$ cat config.mk
export PLATFORM = ihp-sg13g2
export DESIGN_NAME = control_unit
export DESIGN_NICKNAME = d
export VERILOG_FILES = /design/src/rtl/cu_pkg.sv /design/src/rtl/cu_decode.sv /design/src/rtl/control_unit.sv
export SDC_FILE = /design/constraint.sdc
export NUM_CORES = 1
export LEC_CHECK = 0
export BUFFER_PORTS_ARGS = -buffer_cell sg13g2_buf_2
export CORE_AREA = 18 18 81 84
export CTS_CLUSTER_DIAMETER = 60
export DETAILED_ROUTE_END_ITERATION = 6
export DIE_AREA = 0 0 99 102
export HOLD_SLACK_MARGIN = 0.15
export PLACE_DENSITY_LB_ADDON = 0.08
export SLEW_MARGIN = 10
export SYNTH_ARGS = -nofsm -noshare
export SYNTH_HDL_FRONTEND = slang
export SYNTH_SLANG_ARGS = --single-unit
$ cat constraint.sdc
create_clock -name clock -period 0.8 [get_ports clock]
set_input_delay 0.08 -clock clock [delete_from_list [all_inputs] [get_ports clock]]
set_output_delay 0.08 -clock clock [all_outputs]
set_load 0.05 [all_outputs]
$ cat src/rtl/cu_pkg.sv
// Shared types and encodings for the hardwired control unit.
// Imported by the sequencer top and its output decoder.
package cu_pkg;

  typedef enum logic [2:0] {
    S_INIT    = 3'd0,
    S_FETCH_L = 3'd1,
    S_FETCH_H = 3'd2,
    S_DECODE  = 3'd3,
    S_EXEC0   = 3'd4,
    S_EXEC1   = 3'd5,
    S_HALT    = 3'd6
  } state_t;

  localparam logic [3:0] OP_LDI = 4'h0;
  localparam logic [3:0] OP_LD  = 4'h1;
  localparam logic [3:0] OP_ST  = 4'h2;
  localparam logic [3:0] OP_MOV = 4'h3;
  localparam logic [3:0] OP_ADD = 4'h4;
  localparam logic [3:0] OP_SUB = 4'h5;
  localparam logic [3:0] OP_AND = 4'h6;
  localparam logic [3:0] OP_OR  = 4'h7;
  localparam logic [3:0] OP_XOR = 4'h8;
  localparam logic [3:0] OP_LSL = 4'h9;
  localparam logic [3:0] OP_LSR = 4'hA;
  localparam logic [3:0] OP_INC = 4'hB;
  localparam logic [3:0] OP_DEC = 4'hC;
  localparam logic [3:0] OP_BRA = 4'hD;
  localparam logic [3:0] OP_BEQ = 4'hE;
  localparam logic [3:0] OP_HLT = 4'hF;

  localparam logic [3:0] ALU_PASS = 4'b0000;
  localparam logic [3:0] ALU_ADD  = 4'b0100;
  localparam logic [3:0] ALU_SUB  = 4'b0101;
  localparam logic [3:0] ALU_AND  = 4'b0111;
  localparam logic [3:0] ALU_OR   = 4'b1000;
  localparam logic [3:0] ALU_XOR  = 4'b1010;
  localparam logic [3:0] ALU_LSL  = 4'b1011;
  localparam logic [3:0] ALU_LSR  = 4'b1100;

  localparam logic [1:0] FS_CLR  = 2'b00;
  localparam logic [1:0] FS_LOAD = 2'b01;
  localparam logic [1:0] FS_DEC  = 2'b10;
  localparam logic [1:0] FS_INC  = 2'b11;

  localparam logic [1:0] MUX_ALU = 2'b00;
  localparam logic [1:0] MUX_MEM = 2'b01;
  localparam logic [1:0] MUX_IMM = 2'b10;
  localparam logic [1:0] MUX_ARF = 2'b11;

  localparam logic MUXC_RF  = 1'b0;
  localparam logic MUXC_ARF = 1'b1;

  localparam logic [1:0] ARF_AR = 2'd0;
  localparam logic [1:0] ARF_PC = 2'd3;

  localparam logic [3:0] EN_AR = 4'b1000;
  localparam logic [3:0] EN_PC = 4'b0001;

  function automatic logic [3:0] rf_en(input logic [1:0] f);
    return 4'b1000 >> f;
  endfunction

  function automatic logic [2:0] rf_rd(input logic [1:0] f);
    return {1'b1, f};
  endfunction

  function automatic logic [3:0] alu_of(input logic [3:0] op);
    logic [3:0] a;
    a = ALU_PASS;
    case (op)
      OP_ADD:  a = ALU_ADD;
      OP_SUB:  a = ALU_SUB;
      OP_AND:  a = ALU_AND;
      OP_OR:   a = ALU_OR;
      OP_XOR:  a = ALU_XOR;
      OP_LSL:  a = ALU_LSL;
      OP_LSR:  a = ALU_LSR;
      default: a = ALU_PASS;
    endcase
    return a;
  endfunction

endpackage

$ cat src/rtl/cu_decode.sv
// Combinational map from {state, IR, flags} to every
// datapath control input of the system block.
module cu_decode
  import cu_pkg::*;
(
  input  logic [2:0]  state,
  input  logic [15:0] ir,
  input  logic [3:0]  flags,
  output logic [1:0]  outasel,
  output logic [1:0]  outbsel,
  output logic [1:0]  funsel_IR,
  output logic [1:0]  funsel_arf,
  output logic [1:0]  funsel_rf,
  output logic [3:0]  funsel_alu,
  output logic [3:0]  regsel_rf,
  output logic [3:0]  rf_tsel,
  output logic [3:0]  regsel_arf,
  output logic [2:0]  rf_o1sel,
  output logic [2:0]  rf_o2sel,
  output logic [1:0]  MUXSelA,
  output logic [1:0]  MUXSelB,
  output logic        MUXSelC,
  output logic        wrMEM,
  output logic        csMEM,
  output logic        IR_enable,
  output logic        IR_lh,
  output logic        halted
);

  state_t     st;
  logic [3:0] op;
  logic [1:0] rd;
  logic [1:0] rs;
  logic       unused;

  assign st     = state_t'(state);
  assign op     = ir[15:12];
  assign rd     = ir[11:10];
  assign rs     = ir[9:8];
  assign unused = ^{ir[7:0], flags[2:0]};

  always_comb begin
    outasel    = ARF_AR;
    outbsel    = ARF_AR;
    funsel_IR  = FS_CLR;
    funsel_arf = FS_CLR;
    funsel_rf  = FS_CLR;
    funsel_alu = ALU_PASS;
    regsel_rf  = 4'b0000;
    rf_tsel    = 4'b0000;
    regsel_arf = 4'b0000;
    rf_o1sel   = 3'd0;
    rf_o2sel   = 3'd0;
    MUXSelA    = MUX_ALU;
    MUXSelB    = MUX_ALU;
    MUXSelC    = MUXC_RF;
    wrMEM      = 1'b0;
    csMEM      = 1'b1;
    IR_enable  = 1'b0;
    IR_lh      = 1'b0;
    halted     = 1'b0;
    unique case (1'b1)
      st == S_INIT: begin
        regsel_arf = EN_PC;
        funsel_arf = FS_CLR;
      end
      st == S_FETCH_L,
      st == S_FETCH_H: begin
        outbsel    = ARF_PC;
        csMEM      = 1'b0;
        IR_enable  = 1'b1;
        funsel_IR  = FS_LOAD;
        IR_lh      = (st == S_FETCH_H);
        regsel_arf = EN_PC;
        funsel_arf = FS_INC;
      end
      st == S_EXEC0: begin
        unique case (op)
          OP_LDI: begin
            MUXSelA   = MUX_IMM;
            regsel_rf = rf_en(rd);
            funsel_rf = FS_LOAD;
          end
          OP_LD, OP_ST: begin
            MUXSelB    = MUX_IMM;
            regsel_arf = EN_AR;
            funsel_arf = FS_LOAD;
          end
          OP_MOV: begin
            rf_o1sel   = rf_rd(rs);
            funsel_alu = ALU_PASS;
            MUXSelC    = MUXC_RF;
            MUXSelA    = MUX_ALU;
            regsel_rf  = rf_en(rd);
            funsel_rf  = FS_LOAD;
          end
          OP_ADD, OP_SUB, OP_AND, OP_OR, OP_XOR: begin
            rf_o1sel   = rf_rd(rd);
            rf_o2sel   = rf_rd(rs);
            funsel_alu = alu_of(op);
            MUXSelA    = MUX_ALU;
            regsel_rf  = rf_en(rd);
            funsel_rf  = FS_LOAD;
          end
          OP_LSL, OP_LSR: begin
            rf_o1sel   = rf_rd(rd);
            funsel_alu = alu_of(op);
            MUXSelA    = MUX_ALU;
            regsel_rf  = rf_en(rd);
            funsel_rf  = FS_LOAD;
          end
          OP_INC, OP_DEC: begin
            regsel_rf = rf_en(rd);
            funsel_rf = (op == OP_INC) ? FS_INC : FS_DEC;
          end
          OP_BRA, OP_BEQ: begin
            // BEQ falls through to no write when Z is clear
            if (op == OP_BRA || flags[3]) begin
              MUXSelB    = MUX_IMM;
              regsel_arf = EN_PC;
              funsel_arf = FS_LOAD;
            end
          end
          OP_HLT: begin
          end
        endcase
      end
      st == S_EXEC1: begin
        outbsel = ARF_AR;
        csMEM   = 1'b0;
        if (op == OP_ST) begin
          wrMEM      = 1'b1;
          rf_o1sel   = rf_rd(rs);
          MUXSelC    = MUXC_RF;
          funsel_alu = ALU_PASS;
        end else begin
          MUXSelA   = MUX_MEM;
          regsel_rf = rf_en(rd);
          funsel_rf = FS_LOAD;
        end
      end
      st == S_HALT: begin
        halted = 1'b1;
      end
      default: begin
      end
    endcase
  end

endmodule

$ cat src/rtl/control_unit.sv
// Hardwired fetch/decode/execute sequencer for the system
// datapath; holds the state register and next-state logic.
module control_unit
  import cu_pkg::*;
(
  input  logic        clock,
  input  logic        reset,
  input  logic [15:0] IR_out,
  input  logic [3:0]  flags,
  output logic [1:0]  outasel,
  output logic [1:0]  outbsel,
  output logic [1:0]  funsel_IR,
  output logic [1:0]  funsel_arf,
  output logic [1:0]  funsel_rf,
  output logic [3:0]  funsel_alu,
  output logic [3:0]  regsel_rf,
  output logic [3:0]  rf_tsel,
  output logic [3:0]  regsel_arf,
  output logic [2:0]  rf_o1sel,
  output logic [2:0]  rf_o2sel,
  output logic [1:0]  MUXSelA,
  output logic [1:0]  MUXSelB,
  output logic        MUXSelC,
  output logic        wrMEM,
  output logic        csMEM,
  output logic        IR_enable,
  output logic        IR_lh,
  output logic        halted,
  output logic [2:0]  state_out
);

  state_t     state;
  state_t     state_nx;
  logic [3:0] op;

  assign op        = IR_out[15:12];
  assign state_out = state;

  always_ff @(posedge clock or posedge reset) begin
    if (reset) state <= S_INIT;
    else       state <= state_nx;
  end

  always_comb begin
    state_nx = S_INIT;
    unique case (1'b1)
      state == S_INIT:    state_nx = S_FETCH_L;
      state == S_FETCH_L: state_nx = S_FETCH_H;
      state == S_FETCH_H: state_nx = S_DECODE;
      state == S_DECODE:  state_nx = S_EXEC0;
      state == S_EXEC0: begin
        if (op == OP_LD || op == OP_ST) state_nx = S_EXEC1;
        else if (op == OP_HLT)          state_nx = S_HALT;
        else                            state_nx = S_FETCH_L;
      end
      state == S_EXEC1:   state_nx = S_FETCH_L;
      state == S_HALT:    state_nx = S_HALT;
      default:            state_nx = S_INIT;
    endcase
  end

  cu_decode u_dec (
    .state      (state),
    .ir         (IR_out),
    .flags      (flags),
    .outasel    (outasel),
    .outbsel    (outbsel),
    .funsel_IR  (funsel_IR),
    .funsel_arf (funsel_arf),
    .funsel_rf  (funsel_rf),
    .funsel_alu (funsel_alu),
    .regsel_rf  (regsel_rf),
    .rf_tsel    (rf_tsel),
    .regsel_arf (regsel_arf),
    .rf_o1sel   (rf_o1sel),
    .rf_o2sel   (rf_o2sel),
    .MUXSelA    (MUXSelA),
    .MUXSelB    (MUXSelB),
    .MUXSelC    (MUXSelC),
    .wrMEM      (wrMEM),
    .csMEM      (csMEM),
    .IR_enable  (IR_enable),
    .IR_lh      (IR_lh),
    .halted     (halted)
  );

endmodule

# Word-level counts from Yosys, hierarchy flattened
# Cells that the tools add are included.
[totals]
regBits = 3
inputBits = 22
output_inout_bits = 45
elab_cells = 75
[op_classes]
n_eq_ne = 21
shifts = 1
muxes = 37
n_reduce_logical = 15
[op_table]
columns = ["operator", "count"]
rows = [
  ["== test 4 bit, second input constant", 8],
  ["case mux 4 bit (7 select lines)", 1],
  ["case mux 2 bit (2 select lines)", 6],
  ["case mux 4 bit (2 select lines)", 3],
  ["case mux 3 bit (6 select lines)", 1],
  ["== test 4 x 3 -> 1 bit, second input constant", 4],
  ["two-way mux 4 bit", 4],
  ["two-way mux 3 bit", 5],
  ["case mux 3 bit (2 select lines)", 2],
  ["two-way mux 1 bit", 11],
  ["OR reduction 11 bit", 1],
  ["OR reduction 2 bit", 5],
  ["== test 3 bit, second input constant", 3],
  ["OR reduction 9 bit", 1],
  ["== test 4 x 2 -> 1 bit, second input constant", 2],
  ["two-way mux 2 bit", 4],
  ["OR reduction 7 bit", 1],
  ["== test 3 x 2 -> 1 bit, second input constant", 2],
  ["OR reduction 3 bit", 2],
  ["OR reduction 5 bit", 1],
  ["== test 4 x 1 -> 1 bit, second input constant", 1],
  ["zero test 4 bit", 1],
  ["right shift 4 x 2 -> 4 bit, first input constant", 1],
  ["== test 3 x 1 -> 1 bit, second input constant", 1],
  ["other kinds (2)", 3],
]

# Longest topological paths before layout
# Gate-level depths: netlist of the first run.
[logic_depth]
ltp_word = 5
depth_mapped = 6

# By module
# A second synthesis of the first run with hierarchy kept.
[unflattened]
cells_unflattened = 121
hier_area_um2 = 1248.2
[modules_own_cells]
columns = ["module", "instances", "cells_each", "area_each_um2", "seq_area_each_um2"]
rows = [
  ["cu_decode", 1, 103, 939.8, 0.0],
  ["control_unit", 1, 18, 308.4, 147.0],
]

# Worst setup path after synthesis of the first run
# OpenSTA, ideal clock, no wires.
[synth_path]
path_kind = "reg2out"
startpoint = "register state[2], in the netlist state_out[2]"
endpoint = "output wrMEM"
arrival_ns = 1.374
required_time_ns = 0.720
path_slack_ns = -0.654
stages_incl_launch_ff = 5
n_path_buf = 1
cell_sequence = "dfrbpq_1 > buf_8 > nor2b_2 > nand2_1 > nor4_1"
[synth_via]
elab_chain_cells = 2
[synth_lines]
columns = ["element", "line", "text"]
rows = [
  ["start: declaration", "control_unit.sv:32", "state_t state;"],
  ["start signal: assignment", "control_unit.sv:41", "else state <= state_nx;"],
  ["== test 3 bit", "cu_decode.sv:128", "st == S_EXEC1: begin"],
  ["two-way mux 1 bit", "cu_decode.sv:62", "unique case (1'b1)"],
  ["end: declaration", "control_unit.sv:24", "output logic wrMEM,"],
]
# Every way passes these cells.

# Worst setup path after layout of the first run
[layout_path]
startpoint = "register state[0], in the netlist state_out[0]"
endpoint = "output rf_o1sel[0]"
[layout_via]
elab_chain_cells = 2
word_cells_on_any_way = 3
classes_between = "eq/ne (2); mux (1)"
[layout_lines]
columns = ["element", "line", "text"]
rows = [
  ["== test 3 bit, on equally long branches", "cu_decode.sv:128, cu_decode.sv:77", ""],
  ["case mux 3 bit (2 select lines) *", "cu_decode.sv:62", ""],
  ["end: declaration", "control_unit.sv:19", "output logic [2:0] rf_o1sel,"],
]
# Every way passes the cells marked *; elsewhere a longest branch is shown, timed or not.

==> results.yml, run 1 <==
run_status:
  status: "finished, violations left"
  violations: "setup timing"
detailed_routing:
  drt-initial-drc-count: 80
  firstDrtPassIters: 4
  vias: 1060
  wirelength_mm: 4.54
  drc: 0
  routed_via_density: 4.88
  ant_nets: 0
  detail_route.wl_per_cell_microns: 20.9
finish:
  largest_register_ffs: 3
  drive_above_1_share: 0.465
  final_cell_mix: "buf_1 (44), buf_2 (27), buf_8 (24), o21ai_1 (13)"
  layout.nets: 240
  mostFrequentLayoutCell: "buf_1"
  antennaDiodeCount: 0
  syn2layout_area_growth_pct: 109
worst_setup_path:
  slowest_stage: "dfrbpq_2"
  cp-start-kind: "register"
  worstPathCellList: "xor2_1 > nand4_1 > buf_2 > o21ai_1 > buf_4"
  r2r_cells: 5
  rr_startpoint: "state_out[0]"
  cp.required_ns: 0.72
  worstPathMaxFanout: 4
  critPathArrivalTime_ns: 1.00
  crit_type: "register to output port"
  crit_buf_inv: 2
  crit_path_end_kind: "output port"
  slowest_delay_ns: 0.21
  worstReg2RegEnd: "state_out[0]"
  crit_family: "buffers and inverters"
  rrSetupSlack_ns: -0.03
yosys:
  yosys_warnings: 1
  yosysTopAreaCellShare: 0.121
  syn-cell-area_sq_mm: 0.00121
  synth_top_cell_by_area: "dfrbpq_1"
  synth_cells: 121
  synth_seq_cells: 3
  synth_cell_type_count: 29
  syn_area_per_cell_sq_um: 10.0
  synth_seq_area_share: 0.121
  netlist_top_cells_area: "dfrbpq_1 (12%), o21ai_1 (9.7%), nand2_1 (9.6%), buf_1 (9.0%), a21oi_1 (9.0%)"
floorplan:
  tap_cells: 0
  die_h_microns: 102
  initial_core_util: 0.303
  dieArea_sq_mm: 0.0101
  io_pins: 67
  coreArea_sq_mm: 0.00401
  dieWidth_microns: 99
  rows: 17
global_route:
  grt_max_degree: 9
  grt_antenna_before_repair: 0
  grt-ovfl-total: 0
  grt.total_usage: 0.0634
  grt_pass1_wl_mm: 7.14
  grt_pass1_vias: 1100
placement:
  portBuffers: 44
  post-dp-hpwl_mm: 3.65
  place.gp.congestion: 0.497
  dp_slack_ns: -0.176
pwr:
  sequentialPowerShare: 0.112
  switching_share: 0.540
  total_power_mw: 3.22
  power_leakage_nw: 118
  peakVddDrop_uv: 19700
  power-per-cell-area_mw_per_mm2: 1270
  p_sw_mw: 1.74
  internal-power_mw: 1.48
  combPwrFrac: 0.846
  clkPwrFrac: 0.042
sta:
  final_hold_viol_count: 0
  drv_fanout: 0
  slew_headroom: 0.923
  skew_ns: 0.00617
  layout_setup_ws_ns: -0.284
  setup_viol: 32
  rsz0062_at_grt: "yes"
  tightest_slew_ns: 0.192
  period_share: 1.36
  min_period_ns: 1.08
  fmax_mhz: 922
  slew_violations: 0
cts:
  cts_made_buffers: 3
  clockBufferDepth: 2
  clkSinkCount: 3
  tritoncts: "done"
  clk_pin_slew_worst_paths_ns: 0.04
  htree_levels: 1
  root_buffer: "buf_2"
  clock_latency_ns: 0.14
min_path:
  hold_class: "input port to async pin"
flow_run:
  maxCapViolCount: 0
==> cell usage after synthesis, drive strengths merged <==
library cell,instances
nor2b,6
inv,11
nand2,17
buf,21
xor2,1
nand4,1
tielo,1
a21o,2
and2,3
a221oi,1
nor4,2
and3,1
nand3b,1
and4,1
nand2b,2
nor3,7
or3,2
nand3,5
dfrbpq,3
a21oi,12
o21ai,13
a22oi,1
nor2,7
==> repair_timing <==
| action | CTS | global route |
|---|---|---|
| setup endpoints to repair | 32 | 33 |
| pin swaps | 7 | 2 |
| hold buffers | 0 | 0 |
| setup buffers | 4 | 4 |
| gates resized for setup | 63 | 7 |
==> cells by family (layout without fill, tap and decap cells) <==
| family | Yosys count | count (layout) | synth area share |
|---|---|---|---|
| AOI/OAI and AO/OA | 29 | 29 | 0.229 |
| xor gates and xnor gates | 1 | 1 | 0.0120 |
| buffers and inverters | 32 | 118 | 0.221 |
| DFF | 3 | 3 | 0.121 |
| other | 1 | 11 | 0.00598 |
| and+or+nand+nor | 55 | 55 | 0.411 |
==> metal layers <==
| metal | vias up | global-route usage | wire [microns] |
|---|---|---|---|
| Metal5 | - | 0 | 0 |
| Metal4 | 0 | 0 | 84 |
| Metal3 | 27 | 0.0851 | 1800 |
| Metal2 | 460 | 0.178 | 2660 |
| Metal1 | 573 | - | - |
==> layout make-up <==
| cell class | instances | area (sq um) |
|---|---|---|
| Fill cell | 229 | 1470 |
| Timing Repair Buffer | 103 | 1260 |
| Multi-Input combinational cell | 85 | 933 |
| Sequential cell | 3 | 152 |
| Tie cell | 11 | 79.8 |
| Inverter | 11 | 78.0 |
| Clock buffer | 3 | 27.2 |
| Clock inverter | 1 | 5.44 |
==> stage by stage <==
step           TNS, ns  utilization  hold slack [ns]  std cells  area (sq um)
2_1_floorplan    -6.78            -            0.231        131          1550
3_3_place_gp     -2.51        0.506            0.326        206          2030
3_5_place_dp     -2.84        0.506            0.326        206          2030
4_1_cts          -6.40        0.621            0.182        214          2490
5_1_grt          -8.39        0.633            0.177        217          2540
6_report         -6.33        0.633            0.175        217          2540
==> power by group through the flow <==
stage	logic, mW	registers [mW]	clock network (mW)
floorplan	2.02	0.499	0
global placement	2.19	0.352	0
detailed placement	2.22	0.355	0
CTS	2.64	0.357	0.130
global route	2.87	0.368	0.146
finish	2.72	0.361	0.134
==> worst max-delay path by stage <==
| stage | from | to | slack, ns | cells past startpoint |
|---|---|---|---|---|
| CTS | state_out[2] | rf_o1sel[0] | -0.28 | 5 |
| detailed placement | IR_out[13] | funsel_alu[0] | -0.18 | 7 |
| global route | state_out[0] | rf_o1sel[0] | -0.36 | 5 |
| finish | state_out[0] | rf_o1sel[0] | -0.28 | 5 |
| floorplan | state_out[2] | rf_o1sel[0] | -0.42 | 4 |
| global placement | IR_out[13] | funsel_alu[1] | -0.14 | 7 |
Power figures use the tool's default switching activity.
==> inputs of run 2 (changes only) <==
--- a/config.mk
+++ b/config.mk
@@ -7,6 +7,7 @@
 export LEC_CHECK = 0
 export BUFFER_PORTS_ARGS = -buffer_cell sg13g2_buf_2
 export CORE_AREA = 18 18 81 84
+export CTS_BUF_LIST = sg13g2_buf_8
 export CTS_CLUSTER_DIAMETER = 60
 export DETAILED_ROUTE_END_ITERATION = 6
 export DIE_AREA = 0 0 99 102
==> results.yml, run 2 (synthesis results as in run 1) <==
flow_run:
  maxCapViolCount: 0
detailed_routing:
  ant_nets: 0
  drc: 0
  drt-initial-drc-count: 48
  routed_via_density: 4.88
  vias: 1049
  firstDrtPassIters: 4
  wirelength_mm: 4.65
  detail_route.wl_per_cell_microns: 21.6
floorplan:
  dieWidth_microns: 99
  coreArea_sq_mm: 0.00401
  rows: 17
  dieArea_sq_mm: 0.0101
  io_pins: 67
  die_h_microns: 102
  tap_cells: 0
  initial_core_util: 0.303
worst_setup_path:
  cp-start-kind: "register"
  crit_path_end_kind: "output port"
  rr_startpoint: "state_out[0]"
  r2r_cells: 5
  critPathArrivalTime_ns: 0.98
  cp.required_ns: 0.72
  rrSetupSlack_ns: -0.03
  worstPathCellList: "buf_1 > nor4_1 > or3_2 > nor3_2 > buf_8"
  crit_buf_inv: 2
  slowest_stage: "or3_2"
  crit_type: "register to output port"
  worstReg2RegEnd: "state_out[0]"
  crit_family: "simple AND/OR/NAND/NOR gates"
  worstPathMaxFanout: 4
  slowest_delay_ns: 0.22
sta:
  slew_violations: 0
  drv_fanout: 0
  tightest_slew_ns: 0.190
  fmax_mhz: 939
  period_share: 1.33
  setup_viol: 32
  layout_setup_ws_ns: -0.264
  min_period_ns: 1.06
  rsz0062_at_grt: "yes"
  final_hold_viol_count: 0
  fin_hold_ws_ns: 0.200
  skew_ns: 0.00181
  slew_headroom: 0.924
pwr:
  peakVddDrop_uv: 19000
  power_leakage_nw: 118
  total_power_mw: 3.36
  power-per-cell-area_mw_per_mm2: 1320
cts:
  clkSinkCount: 3
  clock_latency_ns: 0.12
  clockBufferDepth: 2
  clk_pin_slew_worst_paths_ns: 0.02
  cts_hold_buffers: 0
  cts_made_buffers: 3
  root_buffer: "buf_8"
  tritoncts: "done"
  htree_levels: 1
global_route:
  grt_antenna_before_repair: 0
  grt_pass1_wl_mm: 7.29
  grt_pass1_vias: 1103
  grt.total_usage: 0.0656
  grt-ovfl-total: 0
  grt_max_degree: 9
run_status:
  status: "finished, violations left"
  violations: "setup timing"
finish:
  mostFrequentLayoutCell: "buf_1"
  largest_register_ffs: 3
  fillers: 227
  drive_above_1_share: 0.460
  layout.nets: 238
  final_cell_mix: "buf_1 (44), buf_8 (26), buf_2 (24), o21ai_1 (13)"
  syn2layout_area_growth_pct: 110
  seq_area_sq_um: 152
  multi_input_area_sq_um: 933
  final_cells: 215
  antennaDiodeCount: 0
min_path:
  hold_class: "input port to async pin"
placement:
  dp.cells: 206
  dp_slack_ns: -0.176
  portBuffers: 44
  place.gp.congestion: 0.497
  post-dp-hpwl_mm: 3.65
run 2: per-stage QoR:
step | setup TNS, ns | instance area [sq um] | utilization
6_report | -5.65 | 2540 | 0.634
5_1_grt | -7.54 | 2540 | 0.634
4_1_cts | -5.66 | 2530 | 0.632
3_5_place_dp | -2.84 | 2030 | 0.506
3_3_place_gp | -2.51 | 2030 | 0.506
2_1_floorplan | -6.78 | 1550 | -
run 2: power breakdown:
part	internal [mW]	switching, mW
logic	1.01	1.63
registers	0.324	0.0351
clock network	0.278	0.0797
total	1.61	1.75
run 2: how the worst max path moves through the flow:
| stage | cells past startpoint | start | slack [ns] | endpoint |
|---|---|---|---|---|
| 6_report | 5 | state_out[0] | -0.26 | regsel_rf[2] |
| 5_1_grt | 5 | state_out[2] | -0.33 | rf_o1sel[0] |
| 4_1_cts | 5 | state_out[2] | -0.26 | rf_o1sel[0] |
| 3_5_place_dp | 7 | IR_out[13] | -0.18 | funsel_alu[0] |
| 3_3_place_gp | 7 | IR_out[13] | -0.14 | funsel_alu[1] |
| 2_1_floorplan | 4 | state_out[2] | -0.42 | rf_o1sel[0] |
run 2: per-layer routing:
layer   share of wire  track usage  routed length, microns
Metal4          0.025      0.00141                     114
Metal5              0            0                       0
Metal3           0.39       0.0862                    1790
Metal2           0.59        0.185                    2740
run 2: what timing repair did:
item | in CTS | in global routing
setup endpoints to repair | 32 | 33
setup buffers | 4 | 3
resized for setup | 63 | 3
pin swaps | 7 | 2
gates cloned | 0 | 0
run 2: area by class of cell:
class                   instances  share of cell area
inverters                      11              0.0307
clock buffers                   3              0.0278
multi-input cells              85               0.367
flip-flops and latches          3              0.0599
tie cells                      11              0.0314
clock inverters                 1             0.00214
repair buffers                101               0.481
==> inputs of run 3 (changes only) <==
--- a/config.mk
+++ b/config.mk
@@ -6,11 +6,10 @@
 export NUM_CORES = 1
 export LEC_CHECK = 0
 export BUFFER_PORTS_ARGS = -buffer_cell sg13g2_buf_2
-export CORE_AREA = 18 18 81 84
-export CTS_BUF_LIST = sg13g2_buf_8
+export CORE_AREA = 22 22 85 88
 export CTS_CLUSTER_DIAMETER = 60
 export DETAILED_ROUTE_END_ITERATION = 6
-export DIE_AREA = 0 0 99 102
+export DIE_AREA = 0 0 107 110
 export HOLD_SLACK_MARGIN = 0.15
 export PLACE_DENSITY_LB_ADDON = 0.08
 export SLEW_MARGIN = 10
==> results.yml, run 3 (synthesis results as in run 1) <==
run_status:
  status: "finished, violations left"
  violations: "setup timing"
worst_setup_path:
  cp.required_ns: 0.72
  crit_buf_inv: 3
  slowest_stage: "dfrbpq_2"
  crit_path_end_kind: "output port"
  worstPathCellList: "nor2b_2 > buf_1 > nand2_2 > buf_8 > o21ai_1 > buf_4"
  rr_startpoint: "state_out[0]"
  cp-start-kind: "register"
  worstReg2RegEnd: "state_out[0]"
  crit_family: "buffers and inverters"
  slowest_delay_ns: 0.18
  crit_type: "register to output port"
  rrSetupSlack_ns: -0.08
  r2r_cells: 6
  critPathArrivalTime_ns: 1.00
  worstPathMaxFanout: 6
detailed_routing:
  routed_via_density: 4.85
  drt-initial-drc-count: 51
  vias: 1029
  firstDrtPassIters: 4
  detail_route.wl_per_cell_microns: 22.2
  wirelength_mm: 4.71
  drc: 0
  ant_nets: 0
global_route:
  gr-usage-metal4: 0
  grt.total_usage: 0.0534
  grt_antenna_before_repair: 0
  grt_max_degree: 9
  grt-ovfl-total: 0
  metal2_usage: 0.150
  grt_pass1_wl_mm: 6.88
  top_usage_layer: "Metal2"
  metal3_usage: 0.0726
  grt_pass1_vias: 993
cts:
  clock_latency_ns: 0.13
  cts_made_buffers: 3
  clk_pin_slew_worst_paths_ns: 0.03
  clkSinkCount: 3
  tritoncts: "done"
  root_buffer: "buf_2"
  htree_levels: 1
  clockBufferDepth: 2
pwr:
  sequentialPowerShare: 0.102
  p_sw_mw: 1.80
  switching_share: 0.513
  power_leakage_nw: 121
  power-per-cell-area_mw_per_mm2: 1370
  clkPwrFrac: 0.034
  peakVddDrop_uv: 13500
  combPwrFrac: 0.864
  total_power_mw: 3.50
  internal-power_mw: 1.71
min_path:
  hold_class: "input port to async pin"
finish:
  finalInstanceArea_sq_mm: 0.00256
  syn2layout_area_growth_pct: 111
  post-route-util: 0.633
  antennaDiodeCount: 0
  final_cells: 212
  largest_register_ffs: 3
  final_cell_mix: "buf_1 (41), buf_8 (30), buf_2 (25), o21ai_1 (13), tielo (11)"
  layout.nets: 235
  drive_above_1_share: 0.472
  mostFrequentLayoutCell: "buf_1"
sta:
  slew_headroom: 0.929
  tightest_slew_ns: 0.179
  period_share: 1.35
  slew_violations: 0
  fmax_mhz: 925
  drv_fanout: 0
  setup_viol: 32
  layout_setup_ws_ns: -0.281
  skew_ns: 0.000387
  final_hold_viol_count: 0
  fin_hold_ws_ns: 0.191
  min_period_ns: 1.08
  rsz0062_at_grt: "yes"
floorplan:
  die_h_microns: 110
  dieWidth_microns: 107
  initial_core_util: 0.300
  dieArea_sq_mm: 0.0118
  rows: 17
  coreArea_sq_mm: 0.00404
  io_pins: 67
  tap_cells: 0
placement:
  post-dp-hpwl_mm: 3.92
  place.gp.congestion: 0.549
  placed_area_sq_mm: 0.00197
  dp.cells: 200
  portBuffers: 44
flow_run:
  maxCapViolCount: 0
## run 3: changes by cell type in the layout (fill, tap and decap cells not counted)
cell     before  now
buf_4        10    5
buf_8        26   30
buf_1        44   41
buf_2        24   25
nand2_1      11   10
nand2_2       6    7
## run 3: stage by stage
| step | setup TNS [ns] | setup WS (ns) |
|---|---|---|
| floorplan | -6.78 | -0.419 |
| global placement | -2.31 | -0.121 |
| detailed placement | -2.79 | -0.161 |
| CTS | -6.53 | -0.290 |
| global route | -8.58 | -0.368 |
| finish | -6.29 | -0.281 |
## run 3: worst max-delay path by stage
stage	start	to	slack [ns]	cells past startpoint
floorplan	state_out[2]	rf_o1sel[0]	-0.42	4
global placement	state_out[2]	rf_o1sel[1]	-0.12	5
detailed placement	state_out[2]	funsel_arf[0]	-0.16	6
CTS	state_out[2]	funsel_arf[0]	-0.29	6
global route	state_out[2]	funsel_arf[0]	-0.37	6
finish	state_out[2]	funsel_arf[0]	-0.28	6
## run 3: area by class of cell
| cell class | instances | area, sq um |
|---|---|---|
| Timing Repair Buffer | 98 | 1280 |
| Fill cell | 220 | 1480 |
| Multi-Input combinational cell | 85 | 936 |
| Sequential cell | 3 | 152 |
| Clock inverter | 1 | 5.44 |
| Tie cell | 11 | 79.8 |
| Inverter | 11 | 78.0 |
| Clock buffer | 3 | 27.2 |
## run 3: per-layer routing
layer / wire [microns] / vias to the layer above
Metal5: 0 / -
Metal4: 149 / 0
Metal3: 1790 / 18
Metal2: 2770 / 447
Metal1: - / 564
## run 3: power groups by stage
stage	Sequential (mW)	Combinational, mW	Clock (mW)
after floorplan	0.499	2.02	0
after global placement	0.357	2.18	0
after detailed placement	0.358	2.21	0
after CTS	0.356	2.92	0.121
after global routing	0.362	3.19	0.132
final	0.355	3.03	0.119
## run 3: repair_timing
| action | 4_1_cts | 5_1_grt |
|---|---|---|
| setup buffers | 4 | 5 |
| endpoints found under the setup margin | 31 | 33 |
| cloned | 0 | 0 |
| resized for setup | 68 | 9 |
| hold buffers | 0 | 0 |
| pin swaps | 5 | 5 |
